File: src/rtl/shift_reg_sequencer.sv
`default_nettype none
// ============================================================================
//  Module   : shift_reg_sequencer
//  Purpose  : Command-driven controller for a WIDTH-bit universal shift
//             register. It runs LOAD, SHL, SHR and ROL operations with a
//             step count, and signals completion with a one-cycle done pulse.
//  Revision : 1.0 - initial release
// ============================================================================
module shift_reg_sequencer #(
  parameter int WIDTH = 4,
  parameter int CNT_W = 3
) (
  input  logic             clk,
  input  logic             reset,
  input  logic             cmd_valid,
  output logic             cmd_ready,
  input  logic [1:0]       cmd_op,
  input  logic [CNT_W-1:0] cmd_count,
  input  logic [WIDTH-1:0] cmd_data,
  input  logic             ser_in,
  output logic [WIDTH-1:0] q,
  output logic             ser_out,
  output logic             busy,
  output logic             done
);

  localparam logic [1:0] S_IDLE = 2'd0;
  localparam logic [1:0] S_EXEC = 2'd1;
  localparam logic [1:0] S_DONE = 2'd2;

  localparam logic [1:0] OP_LOAD = 2'b00;
  localparam logic [1:0] OP_SHL  = 2'b01;
  localparam logic [1:0] OP_SHR  = 2'b10;
  localparam logic [1:0] OP_ROL  = 2'b11;

  localparam logic [CNT_W-1:0] CNT_ONE  = {{(CNT_W-1){1'b0}}, 1'b1};
  localparam logic [CNT_W-1:0] CNT_ZERO = {CNT_W{1'b0}};

  logic [1:0]       state;
  logic [1:0]       state_nxt;
  logic [1:0]       op_lat;
  logic [CNT_W-1:0] rem;
  logic [WIDTH-1:0] data_lat;

  // The final EXEC cycle is the one that does the last step, or the single
  // no-op / load cycle for LOAD and count==0.
  logic last_exec;
  assign last_exec = (op_lat == OP_LOAD) || (rem == CNT_ONE) || (rem == CNT_ZERO);

  // State register.
  always_ff @(posedge clk) begin
    if (reset) begin
      state <= S_IDLE;
    end else begin
      state <= state_nxt;
    end
  end

  // Next-state logic.
  always_comb begin
    state_nxt = state;
    case (state)
      S_IDLE:  if (cmd_valid) state_nxt = S_EXEC;
      S_EXEC:  if (last_exec) state_nxt = S_DONE;
      S_DONE:  state_nxt = S_IDLE;
      default: state_nxt = S_IDLE;
    endcase
  end

  // Handshake and status outputs decoded from the current state.
  always_comb begin
    cmd_ready = 1'b0;
    busy      = 1'b0;
    done      = 1'b0;
    case (state)
      S_IDLE:  cmd_ready = 1'b1;
      S_EXEC:  busy = 1'b1;
      S_DONE:  begin
        busy = 1'b1;
        done = 1'b1;
      end
      default: cmd_ready = 1'b0;
    endcase
  end

  // Command latches and shift datapath; one step per EXEC edge while steps remain.
  always_ff @(posedge clk) begin
    if (reset) begin
      op_lat   <= OP_LOAD;
      rem      <= CNT_ZERO;
      data_lat <= {WIDTH{1'b0}};
      q        <= {WIDTH{1'b0}};
      ser_out  <= 1'b0;
    end else begin
      case (state)
        S_IDLE: begin
          if (cmd_valid) begin
            op_lat   <= cmd_op;
            rem      <= cmd_count;
            data_lat <= cmd_data;
          end
        end
        S_EXEC: begin
          if (op_lat == OP_LOAD) begin
            q <= data_lat;
          end else if (rem != CNT_ZERO) begin
            rem <= rem - CNT_ONE;
            case (op_lat)
              OP_SHL: begin
                q       <= {q[WIDTH-2:0], ser_in};
                ser_out <= q[WIDTH-1];
              end
              OP_SHR: begin
                q       <= {ser_in, q[WIDTH-1:1]};
                ser_out <= q[0];
              end
              OP_ROL: begin
                q       <= {q[WIDTH-2:0], q[WIDTH-1]};
                ser_out <= q[WIDTH-1];
              end
              default: q <= q;
            endcase
          end
        end
        default: q <= q;
      endcase
    end
  end

endmodule
`default_nettype wire
File: config.mk
export PLATFORM = asap7
export DESIGN_NAME = shift_reg_sequencer
export DESIGN_NICKNAME = d
export VERILOG_FILES = /design/src/rtl/shift_reg_sequencer.sv
export SDC_FILE = /design/constraint.sdc
export NUM_CORES = 1
export LEC_CHECK = 0
export ABC_AREA = 1
export BUFFER_PORTS_ARGS = -buffer_cell BUFx2_ASAP7_75t_R
export CAP_MARGIN = 5
export CORE_MARGIN = 1
export CORE_UTILIZATION = 50
export CORNER = BC
export CTS_BUF_LIST = BUFx4_ASAP7_75t_R
export CTS_CLUSTER_DIAMETER = 8
export DETAILED_ROUTE_END_ITERATION = 6
export PLACE_DENSITY_LB_ADDON = 0.12
export RECOVER_POWER = 25
export SETUP_SLACK_MARGIN = 5.0
export SYNTH_ARGS = -nofsm -noshare
export SYNTH_HDL_FRONTEND = slang
export SYNTH_SLANG_ARGS = --single-unit
export TNS_END_PERCENT = 50
File: constraint.sdc
# times in ps, capacitances in fF
create_clock -name clk -period 460 [get_ports clk]
set_input_delay 0 -clock clk [delete_from_list [all_inputs] [get_ports clk]]
set_output_delay 0 -clock clk [all_outputs]
set_load 5 [all_outputs]
Word-level counts from Yosys, hierarchy flattened

Index checks and enable logic that the tools add are counted.

Bitwise operators: 1
Mux-type cells: 14
Reduce and logical (&&, ||, !) cells: 17
$add $sub $neg: 1
Equal/unequal tests: 10

Operators by type and width:

| cell                                             | count |
|---|---|
| case mux 4 bit (3 select lines)                  | 1 |
| two-way mux 3 bit                                | 3 |
| two-way mux 4 bit                                | 2 |
| inequality test 2 bit, second input constant     | 4 |
| AND reduction 4 bit                              | 2 |
| == test 2 bit, second input constant             | 3 |
| case mux 3 bit (2 select lines)                  | 1 |
| nonzero test 2 bit                               | 3 |
| == test 2 x 1 -> 1 bit, second input constant    | 2 |
| zero test 2 bit                                  | 2 |
| two-way mux 2 bit                                | 2 |
| case mux 2 bit (2 select lines)                  | 1 |
| AND reduction 2 bit                              | 2 |
| nonzero test 4 bit                               | 1 |
| OR reduction 2 bit                               | 2 |
| == test 3 x 1 -> 1 bit, second input constant    | 1 |
| zero test 3 bit                                  | 1 |
| two-way mux 1 bit                                | 3 |
| AND reduction 3 bit                              | 1 |
| nonzero test 3 bit                               | 1 |
| subtractor 3 x 1 -> 3 bit, second input constant | 1 |
| logical OR 1 bit                                 | 2 |
| case mux 1 bit (2 select lines)                  | 1 |
| NOT 1 bit                                        | 1 |

Input port bits: 13
Logic and storage cells: 49
Register bits: 16
Output and inout port bits: 8

Depth between registers and ports, before layout

Gate-level depths: netlist of run 1.

Word-level depth: 5
Gate-level depth with buffers: 7
Depth with buffers taken out: 7

Worst setup path before layout of run 1

Ideal clock, no wire load.

Path type: register -> register
Start point: register state[1]
End point: register data_lat[0]
Buffers on the path: 0
Required time: 444.9 ps
Stages on the path, launching flop included: 5
Setup time: 15.1 ps
Path slack: 305.1 ps
Arrival time: 139.7 ps
Cells stage by stage: DFFHQNx1 -> AND3x1 -> INVx1 -> AOI21x1 -> OA21x2

Longest elaborated chain between the ends: 2

RTL lines:

| item                          | RTL line | source |
|---|---|---|
| start: declaration            | 39       | `logic [1:0] state;` |
| start signal: assignment      | 55       | `state <= state_nxt;` |
| zero test 2 bit               | 95       | `case (state)` |
| AND reduction 2 bit (no line) | --       |  |
| end signal: assignment        | 91       | `data_lat <= {WIDTH{1'b0}};` |
| end signal: assignment        | 100      | `data_lat <= cmd_data;` |
| end: declaration              | 43       | `logic [WIDTH-1:0] data_lat;` |

No other way between the ends.
A chain may end at the register's enable or synchronous reset.

Final worst setup path of run 1

Start point: register state[1]
End point: register rem[2]

Longest elaborated chain between the ends: 3
Elaborated cells on any way between the ends: 8
Those cells by class: 4 x eq/ne; 1 x mux; 3 x reduce/logical

RTL lines:

| item                                                                         | RTL line | source |
|---|---|---|
| == test 2 x 1 -> 1 bit / zero test 2 bit (equally long branches)             | 95       |  |
| inequality test 2 bit (no line) / nonzero test 2 bit (equally long branches) | --       |  |
| AND reduction 4 bit (no line)                                                | --       |  |
| end signal: assignment                                                       | 99       | `rem <= cmd_count;` |
| end signal: assignment                                                       | 107      | `rem <= rem - CNT_ONE;` |
| end: declaration                                                             | 42       | `logic [CNT_W-1:0] rem;` |

Several ways; a longest one is shown, not always the timed one.

==> run_results.csv, run 1 <==
group,metric,value,unit
worst_setup_path,cp.required,493,ps
power_and_ir_drop,cellInternalPower,98.63,uW
routing,num_vias,1053,
worst_setup_path,reg2regPathDepth,6,
clocking,insertion_delay,38,ps
synth,yosysWarnings,1,
finish,layout_commonest_cell,"BUFx2",
finish,stdcell_count,194,
synth,synth-main-ff-cell,"DFFHQNx1",
clocking,cts_hold_buf,22,
timing,tightest_slew,81.34,ps
clocking,cts_sinks,16,
power_and_ir_drop,powerDensity,8318,nW/um^2
timing,relSlewSlack,0.7458,
routing,ant_nets,0,
place,finalWeightedCongestion,0.4657,
outcome,failed_checks,"hold timing",
synth,mappedNetlistNets,125,
worst_setup_path,r2r-end,"rem[2]",
worst_setup_path,critPathKind,"reg2reg",
worst_setup_path,crit_fanout,9,
timing,fin_worst_skew,1.669,ps
min_path,min-delay-start,"cmd_data[1]",
worst_setup_path,worstSetupEndpoint,"rem[2]",
power_and_ir_drop,power_frac_seq,0.420,
timing,final_hold_viol_count,1,
global_routing,track_usage,0.06310,
finish,layout_common_cells,"BUFx2 (42), DFFHQNx1 (16), INVx1 (14), NAND2x1 (14)",
routing,wl_m4,20,um
worst_setup_path,endpoint_kind,"register",
flow_run,maxCapViolations,0,
global_routing,globalRoute.totalOverflow,0,
finish,layout-drive-gt1-share,0.4679,
die,io_pins,21,
place,port_buffers,20,
power_and_ir_drop,cellLeakagePower,10.70,nW
place,placed_cells,168,
synth,synth_seq_cells,16,
min_path,hold_path.class,"in2reg",
finish,syn2layout_area_growth,31.19,%
global_routing,grt_start_max_net_pins,10,
synth,yosysSeqAreaShare,0.3372,
clocking,clkTransAtPathRegs,16,ps
power_and_ir_drop,p_clk_frac,0.231,
routing,drc,0,
timing,setup_tns,0,ps
timing,min_period,189.9,ps
die,die_height,7.260,um
synth,syn_inst,112,
worst_setup_path,reg2reg_slack,270,ps
worst_setup_path,start_kind,"register",
finish,n_antenna_cell,0,
clocking,root_buffer,"BUFx4",
die,core-area,26.59,um^2
finish,nNetsFinal,170,
timing,fmax,5266,MHz
clocking,cts_resized,0,
clocking,clockBufferDepth,2,
die,rows,19,
place,dpl_worst_slack,295.9,ps
synth,async_flop_share,0,
power_and_ir_drop,netSwitchingFraction,0.3467,
routing,route.m3.wl,112,um
worst_setup_path,reg2reg_from,"state[1]",
outcome,status,"complete, but fails checks",
timing,period_share,0.4128,
timing,rsz0062_at_grt,"no",
power_and_ir_drop,power_frac_comb,0.349,
clocking,cts_tree,"built",
place,dp_hpwl,186.6,um
timing,setup_ws,270.1,ps
worst_setup_path,setup.worst_path.start,"state[1]",
routing,postRouteWirelength,242,um
die,die_w,7.260,um
die,die_area,52.71,um^2
global_routing,grt_pass1_vias,1042,
routing,wl_m2,101,um
timing,report.final.slew_viol_count,0,
clocking,post-cts-setup-buffer-count,0,
synth,synthDistinctLibCells,23,
synth,syn_area,13.84,um^2
clocking,htree_num_levels,1,
synth,syn_avg_cell_area,0.1235,um^2
routing,vias_per_cell,5.428,
timing,finalSetupViolations,0,
power_and_ir_drop,p_sw,52.35,uW
routing,routedWlPerCell,1.247,um
global_routing,grt_pass1_wl,421,um
routing,dr.pass1.iters,2,
die,start_util,0.5203,
timing,holdWs,-0.1102,ps
routing,initialDrtViolationCount,6,
clocking,cts_buffers,3,
power_and_ir_drop,vdd_drop_max,0.003413,V
worst_setup_path,cp.arrival,223,ps
## cell type report
type	instances	area, um^2
multi-input cells	77	8.165
clock inverters	1	0.05832
clock buffers	3	0.3062
well taps	38	1.108
flip-flops and latches	16	4.666
repair buffers	42	3.062
fillers	166	8.442
inverters	17	0.7873
## per-stage QoR
stage / power [mW] / util / cell area, um^2
after floorplan: 0.1062 / - / 13.84
after global placement: 0.1133 / 0.6107 / 16.24
after detailed placement: 0.1138 / 0.6107 / 16.24
after CTS: 0.1515 / 0.6848 / 18.21
after global routing: 0.1550 / 0.6826 / 18.15
final: 0.1510 / 0.6826 / 18.15
## kinds of logic (layout without fill, tap and decap cells)
kind of cell / Yosys count / after routing / synth area share
AOI/OAI and AO/OA: 37 / 37 / 0.2993
xor gates and xnor gates: 2 / 2 / 0.02318
buffers and inverters: 19 / 63 / 0.06849
DFF: 16 / 16 / 0.3372
and+or+nand+nor: 38 / 38 / 0.2719
## cell usage after synthesis, types with 3 or more instances
library cell	count	area (um^2)
AND2x2	4	0.3499
AO21x1	5	0.4374
AOI21x1	7	0.8165
AOI22x1	3	0.4374
DFFHQNx1	16	4.666
INVx1	14	0.6124
INVx2	3	0.1750
NAND2x1	13	1.137
NOR2x1	12	1.050
NOR2x2	3	0.4374
OA21x2	12	1.225
OAI21x1	8	0.9331
## worst min path at each step
stage	to	slack, ps	cells after the start
5_1_grt	data_lat[2]	0.2	4
2_1_floorplan	data_lat[1]	6	1
3_5_place_dp	data_lat[3]	17	2
3_3_place_gp	data_lat[1]	17	2
4_1_cts	data_lat[1]	0.009	4
6_report	data_lat[1]	-0.1	4
## sequential cells by signal (all words and copies together) (netlist names)
signal / count
data_lat: 4
q: 4
ser_out: 1
op_lat: 2
state: 2
rem: 3
## power by group through the flow
stage | sequential (mW) | clock (mW) | combinational [mW]
2_1_floorplan | 0.0642 | 0 | 0.0420
3_3_place_gp | 0.0652 | 0 | 0.0481
3_5_place_dp | 0.0653 | 0 | 0.0484
4_1_cts | 0.0636 | 0.0349 | 0.0531
5_1_grt | 0.0639 | 0.0362 | 0.0550
6_report | 0.0634 | 0.0349 | 0.0527
## worst max-delay path, stage by stage (launching register included)
cell and delay [ps]:
DFFHQNx1 47, NAND2x1 46, NOR2x1 40, NOR2x2 17, NAND2x1 9, AOI21x1 9
BUFx2 14
## per-layer routing
layer	vias up	part of all wire	track usage
M1	449	-	-
M2	548	0.42	0.1380
M3	45	0.46	0.1245
M4	11	0.083	0.02681
M5	0	0.029	0.01910
M6	0	0	0
M7	-	0	0
Note: power is estimated with default switching activity, not from simulation.
==> run 2: changes to the inputs <==
==> constraint.sdc (replaced) <==
# times in ps, capacitances in fF
create_clock -name clk -period 160 [get_ports clk]
set_input_delay 0 -clock clk [delete_from_list [all_inputs] [get_ports clk]]
set_output_delay 0 -clock clk [all_outputs]
set_load 5 [all_outputs]
==> run_results.csv, run 2 (synthesis results as in run 1) <==
group,metric,value,unit
routing,vias_per_cell,5.208,
clocking,cts_tree,"built",
routing,initialDrtViolationCount,23,
place,placed_cells,174,
finish,layout-drive-gt1-share,0.5122,
global_routing,grt_start_max_net_pins,10,
power_and_ir_drop,cellLeakagePower,11.55,nW
worst_setup_path,crit_path_max_incr_delay,51,ps
finish,fin_area,18.92,um^2
timing,tightest_slew,55.75,ps
timing,final_hold_viol_count,0,
timing,period_share,0.9643,
clocking,root_buffer,"BUFx4",
global_routing,grt_pass1_wl,422,um
timing,setup_tns,0,ps
finish,layout_common_cells,"BUFx2 (43), DFFHQNx1 (15), INVx1 (13), NAND2x1 (13)",
worst_setup_path,setup.worst_path.start,"state[1]",
power_and_ir_drop,powerDensity,23320,nW/um^2
die,die_w,7.260,um
routing,drc,0,
worst_setup_path,reg2reg_from,"state[0]",
routing,wl_m4,23,um
outcome,status,"completed",
die,core-area,26.59,um^2
clocking,insertion_delay,38,ps
place,dp_hpwl,183.9,um
timing,fin_worst_skew,1.339,ps
worst_setup_path,cp_slowest_cell,"DFFHQNx2",
worst_setup_path,critPathKind,"reg2out",
worst_setup_path,start_kind,"register",
timing,relSlewSlack,0.8258,
routing,num_vias,1052,
routing,postRouteWirelength,232,um
finish,n_antenna_cell,0,
worst_setup_path,endpoint_kind,"primary output",
place,dpl_worst_slack,5.214,ps
finish,stdcell_count,202,
clocking,cts_buffers,3,
routing,routedWlPerCell,1.149,um
min_path,min-delay-start,"cmd_data[1]",
timing,rsz0062_at_grt,"yes",
die,die_area,52.71,um^2
worst_setup_path,cp.arrival,154,ps
worst_setup_path,cp.required,160,ps
clocking,cts_sinks,16,
timing,fmax,6481,MHz
min_path,hold_path.class,"in2reg",
timing,report.final.slew_viol_count,0,
routing,dr.pass1.iters,2,
worst_setup_path,cp_top_family,"flip-flops",
global_routing,grt_pass1_vias,1096,
clocking,clockBufferDepth,2,
timing,min_period,154.3,ps
worst_setup_path,cp.buffers_inverters,2,
finish,nNetsFinal,178,
routing,wl_m2,93,um
clocking,clkTransAtPathRegs,15,ps
global_routing,track_usage,0.06113,
finish,layout_commonest_cell,"BUFx2",
worst_setup_path,crit_fanout,4,
die,io_pins,21,
timing,setup_ws,5.714,ps
routing,ant_nets,0,
clocking,htree_num_levels,1,
routing,route.m3.wl,107,um
power_and_ir_drop,vdd_drop_max,0.01308,V
die,die_height,7.260,um
worst_setup_path,crit_chain,"NAND2x2, INVx2, OR2x2, BUFx2",
global_routing,globalRoute.totalOverflow,0,
place,finalWeightedCongestion,0.4690,
die,start_util,0.5203,
finish,top_regs,"data_lat: 4 flops, q: 4 flops, rem: 3 flops",
die,rows,19,
place,port_buffers,20,
timing,finalSetupViolations,0,
finish,syn2layout_area_growth,36.78,%
flow_run,maxCapViolations,0,
place,placed_cell_area,16.77,um^2
==> run 2: cell count changes in the layout (fill, tap and decap cells not counted) <==
cell / previous run / this run
INVx1: 14 / 13
DFFHQNx1: 16 / 15
NAND2x2: 0 / 1
BUFx2: 42 / 43
DFFHQNx2: 0 / 1
BUFx3: 0 / 7
NAND2x1: 14 / 13
INVx2: 4 / 5
==> run 2: path summary, 6_finish.rpt <==
kind	end	slack [ps]	depth (start not counted)
max reg2reg	rem[0]	10	6
min reg2reg	q[2]	45	2
max	busy	6	4
min	data_lat[1]	0.5	4
==> run 2: layer usage <==
layer  track usage  up-vias  part of all wire
M1               -      465                 -
M2          0.1337      533              0.40
M3          0.1221       43              0.46
M4         0.02681       11             0.099
M5         0.01578        0             0.030
M6               0        0                 0
M7               0        -                 0
==> run 2: layout make-up <==
cell class                      instances  area (um^2)
Tap cell                               38        1.108
Clock inverter                          1      0.05832
Fill cell                             154        7.669
Multi-Input combinational cell         77        8.223
Clock buffer                            3       0.3062
Inverter                               17       0.8019
Sequential cell                        16        4.680
Timing Repair Buffer                   50        3.747
==> run 2: worst register-to-register path, stage delays in order (launching register included) <==
cell and delay [ps]:
DFFHQNx1 43, BUFx3 16, AND3x1 30, NOR2x2 21, NOR2x2 15, NAND2x1 9
AOI21x1 9
==> run 2: through the flow <==
| stage | utilization | hold slack (ps) | total power [mW] |
|---|---|---|---|
| final | 0.7116 | 0.4834 | 0.4414 |
| after global routing | 0.7116 | 0.4843 | 0.4550 |
| after CTS | 0.7083 | 0.4663 | 0.4422 |
| after detailed placement | 0.6305 | 17.19 | 0.3340 |
| after global placement | 0.6305 | 17.03 | 0.3332 |
| after floorplan | - | 5.572 | 0.3053 |
==> run 2: repair_timing <==
action                                 CTS  global route
setup endpoints to repair                1             3
setup buffers                            1             0
hold buffers                            22             1
resized for setup                        1             1
pin swaps                                1             0
endpoints found under the hold margin   14             1
==> run 2: power by group <==
| group | switching [mW] | internal (mW) |
|---|---|---|
| sequential | 0.00979 | 0.170 |
| clock | 0.0521 | 0.0471 |
| combinational | 0.0892 | 0.0731 |
| total | 0.151 | 0.290 |
==> run 3: changes to the inputs <==
--- a/config.mk
+++ b/config.mk
@@ -14,7 +14,7 @@
 export CTS_BUF_LIST = BUFx4_ASAP7_75t_R
 export CTS_CLUSTER_DIAMETER = 8
 export DETAILED_ROUTE_END_ITERATION = 6
-export PLACE_DENSITY_LB_ADDON = 0.12
+export PLACE_DENSITY_LB_ADDON = 0.1
 export RECOVER_POWER = 25
 export SETUP_SLACK_MARGIN = 5.0
 export SYNTH_ARGS = -nofsm -noshare
==> run_results.csv, run 3 (synthesis results as in run 1) <==
group,metric,value,unit
clocking,root_buffer,"BUFx4",
finish,fill_cells,159,
timing,final_hold_viol_count,0,
routing,dr.pass1.iters,2,
finish,n_antenna_cell,0,
worst_setup_path,endpoint_kind,"primary output",
clocking,clockBufferDepth,2,
routing,drc,0,
die,die_height,7.260,um
worst_setup_path,crit_path_max_incr_delay,50,ps
place,finalWeightedCongestion,0.4762,
routing,vias_per_cell,5.194,
worst_setup_path,cp_slowest_cell,"DFFHQNx1",
worst_setup_path,crit_chain,"BUFx3, NOR2x1, OR2x2, BUFx2",
die,core-area,26.59,um^2
global_routing,grt_pass1_vias,1115,
clocking,cts_sinks,16,
power_and_ir_drop,powerDensity,23080,nW/um^2
routing,ant_nets,0,
timing,tightest_slew,54.98,ps
worst_setup_path,crit_fanout,4,
finish,syn2layout_area_growth,39.20,%
power_and_ir_drop,p_total,444.6,uW
finish,layout_common_cells,"BUFx2 (43), DFFHQNx1 (16), INVx1 (13), NAND2x1 (13)",
clocking,cts_tree,"built",
min_path,hold_path.class,"in2reg",
flow_run,maxCapViolations,0,
clocking,cts_buffers,3,
timing,setup_tns,0,ps
finish,layout_commonest_cell,"BUFx2",
timing,min_period,151.3,ps
timing,report.final.slew_viol_count,0,
clocking,insertion_delay,38,ps
timing,finalSetupViolations,0,
place,placed_cells,174,
die,io_pins,21,
power_and_ir_drop,vdd_drop_max,0.01214,V
worst_setup_path,cp_top_family,"flip-flops",
worst_setup_path,start_kind,"register",
worst_setup_path,cp.buffers_inverters,2,
finish,final_core_util,0.7242,
routing,initialDrtViolationCount,10,
timing,rsz0062_at_grt,"yes",
die,rows,19,
timing,period_share,0.9455,
global_routing,track_usage,0.06584,
global_routing,grt_pass1_wl,446,um
die,start_util,0.5203,
worst_setup_path,cp.arrival,151,ps
finish,nNetsFinal,182,
timing,fin_worst_skew,1.242,ps
worst_setup_path,critPathKind,"reg2out",
die,die_area,52.71,um^2
finish,top_regs,"data_lat: 4 flops, q: 4 flops, rem: 3 flops",
timing,fmax,6610,MHz
outcome,status,"completed",
clocking,clkTransAtPathRegs,15,ps
power_and_ir_drop,cellLeakagePower,11.97,nW
routing,routedWlPerCell,1.214,um
timing,holdWs,0.3547,ps
routing,num_vias,1070,
finish,stdcell_count,206,
global_routing,globalRoute.totalOverflow,0,
global_routing,grt_start_max_net_pins,10,
timing,relSlewSlack,0.8282,
routing,postRouteWirelength,250,um
finish,layout-drive-gt1-share,0.5179,
die,die_w,7.260,um
clocking,htree_num_levels,1,
place,dp_hpwl,183.9,um
place,port_buffers,20,
worst_setup_path,cp.required,160,ps
-- run 3: cell count changes in the layout (fill, tap and decap cells not counted), sizes merged --
| cell | previous run | this run |
|---|---|---|
| BUF | 53 | 57 |
-- run 3: report_power, final --
part	total, mW	internal (mW)	switching (mW)
sequential	0.180	0.170	0.00973
combinational	0.167	0.0764	0.0903
clock	0.0981	0.0470	0.0511
total	0.445	0.293	0.151
-- run 3: final cells by class --
| cell class | count | area [um^2] | share of cell area |
|---|---|---|---|
| Inverter | 17 | 0.8019 | 0.04164 |
| Clock inverter | 1 | 0.05832 | 0.003028 |
| Tap cell | 38 | 1.108 | 0.05753 |
| Timing Repair Buffer | 54 | 4.097 | 0.2127 |
| Sequential cell | 16 | 4.666 | 0.2422 |
| Clock buffer | 3 | 0.3062 | 0.01590 |
| Multi-Input combinational cell | 77 | 8.223 | 0.4269 |
-- run 3: timing repair --
action,CTS,global route
pin swaps,1,0
hold buffers,23,0
setup endpoints to repair,1,3
setup buffers,5,0
gates resized for setup,0,1
hold endpoints to repair,14,0
gates cloned,0,0
-- run 3: worst paths after layout --
| path | start | endpoint | slack (ps) | cells past startpoint |
|---|---|---|---|---|
| hold / removal | cmd_data[3] | data_lat[3] | 0.4 | 4 |
| hold reg to reg | q[0] | q[0] | 46 | 2 |
| setup / recovery | state[1] | busy | 9 | 4 |
| setup reg to reg | state[0] | rem[2] | 9 | 6 |
-- run 3: worst min-delay path, stage by stage --
cell and delay [ps]:
BUFx2 10, BUFx2 12, BUFx2 12, OA21x2 16
-- run 3: routing by layer --
metal | up-vias | wire length [um] | GRT usage
M4 | 11 | 22 | 0.02843
M6 | 0 | 0 | 0
M5 | 0 | 9 | 0.02326
M7 | - | 0 | 0
M3 | 38 | 113 | 0.1282
M2 | 548 | 105 | 0.1430
M1 | 473 | - | -
-- run 3: per-stage QoR --
stage / instance area [um^2] / setup slack, ps
floorplan: 13.84 / 5.140
global placement: 16.77 / 7.342
detailed placement: 16.77 / 4.695
CTS: 19.25 / 7.698
global route: 19.26 / 3.735
finish: 19.26 / 8.723
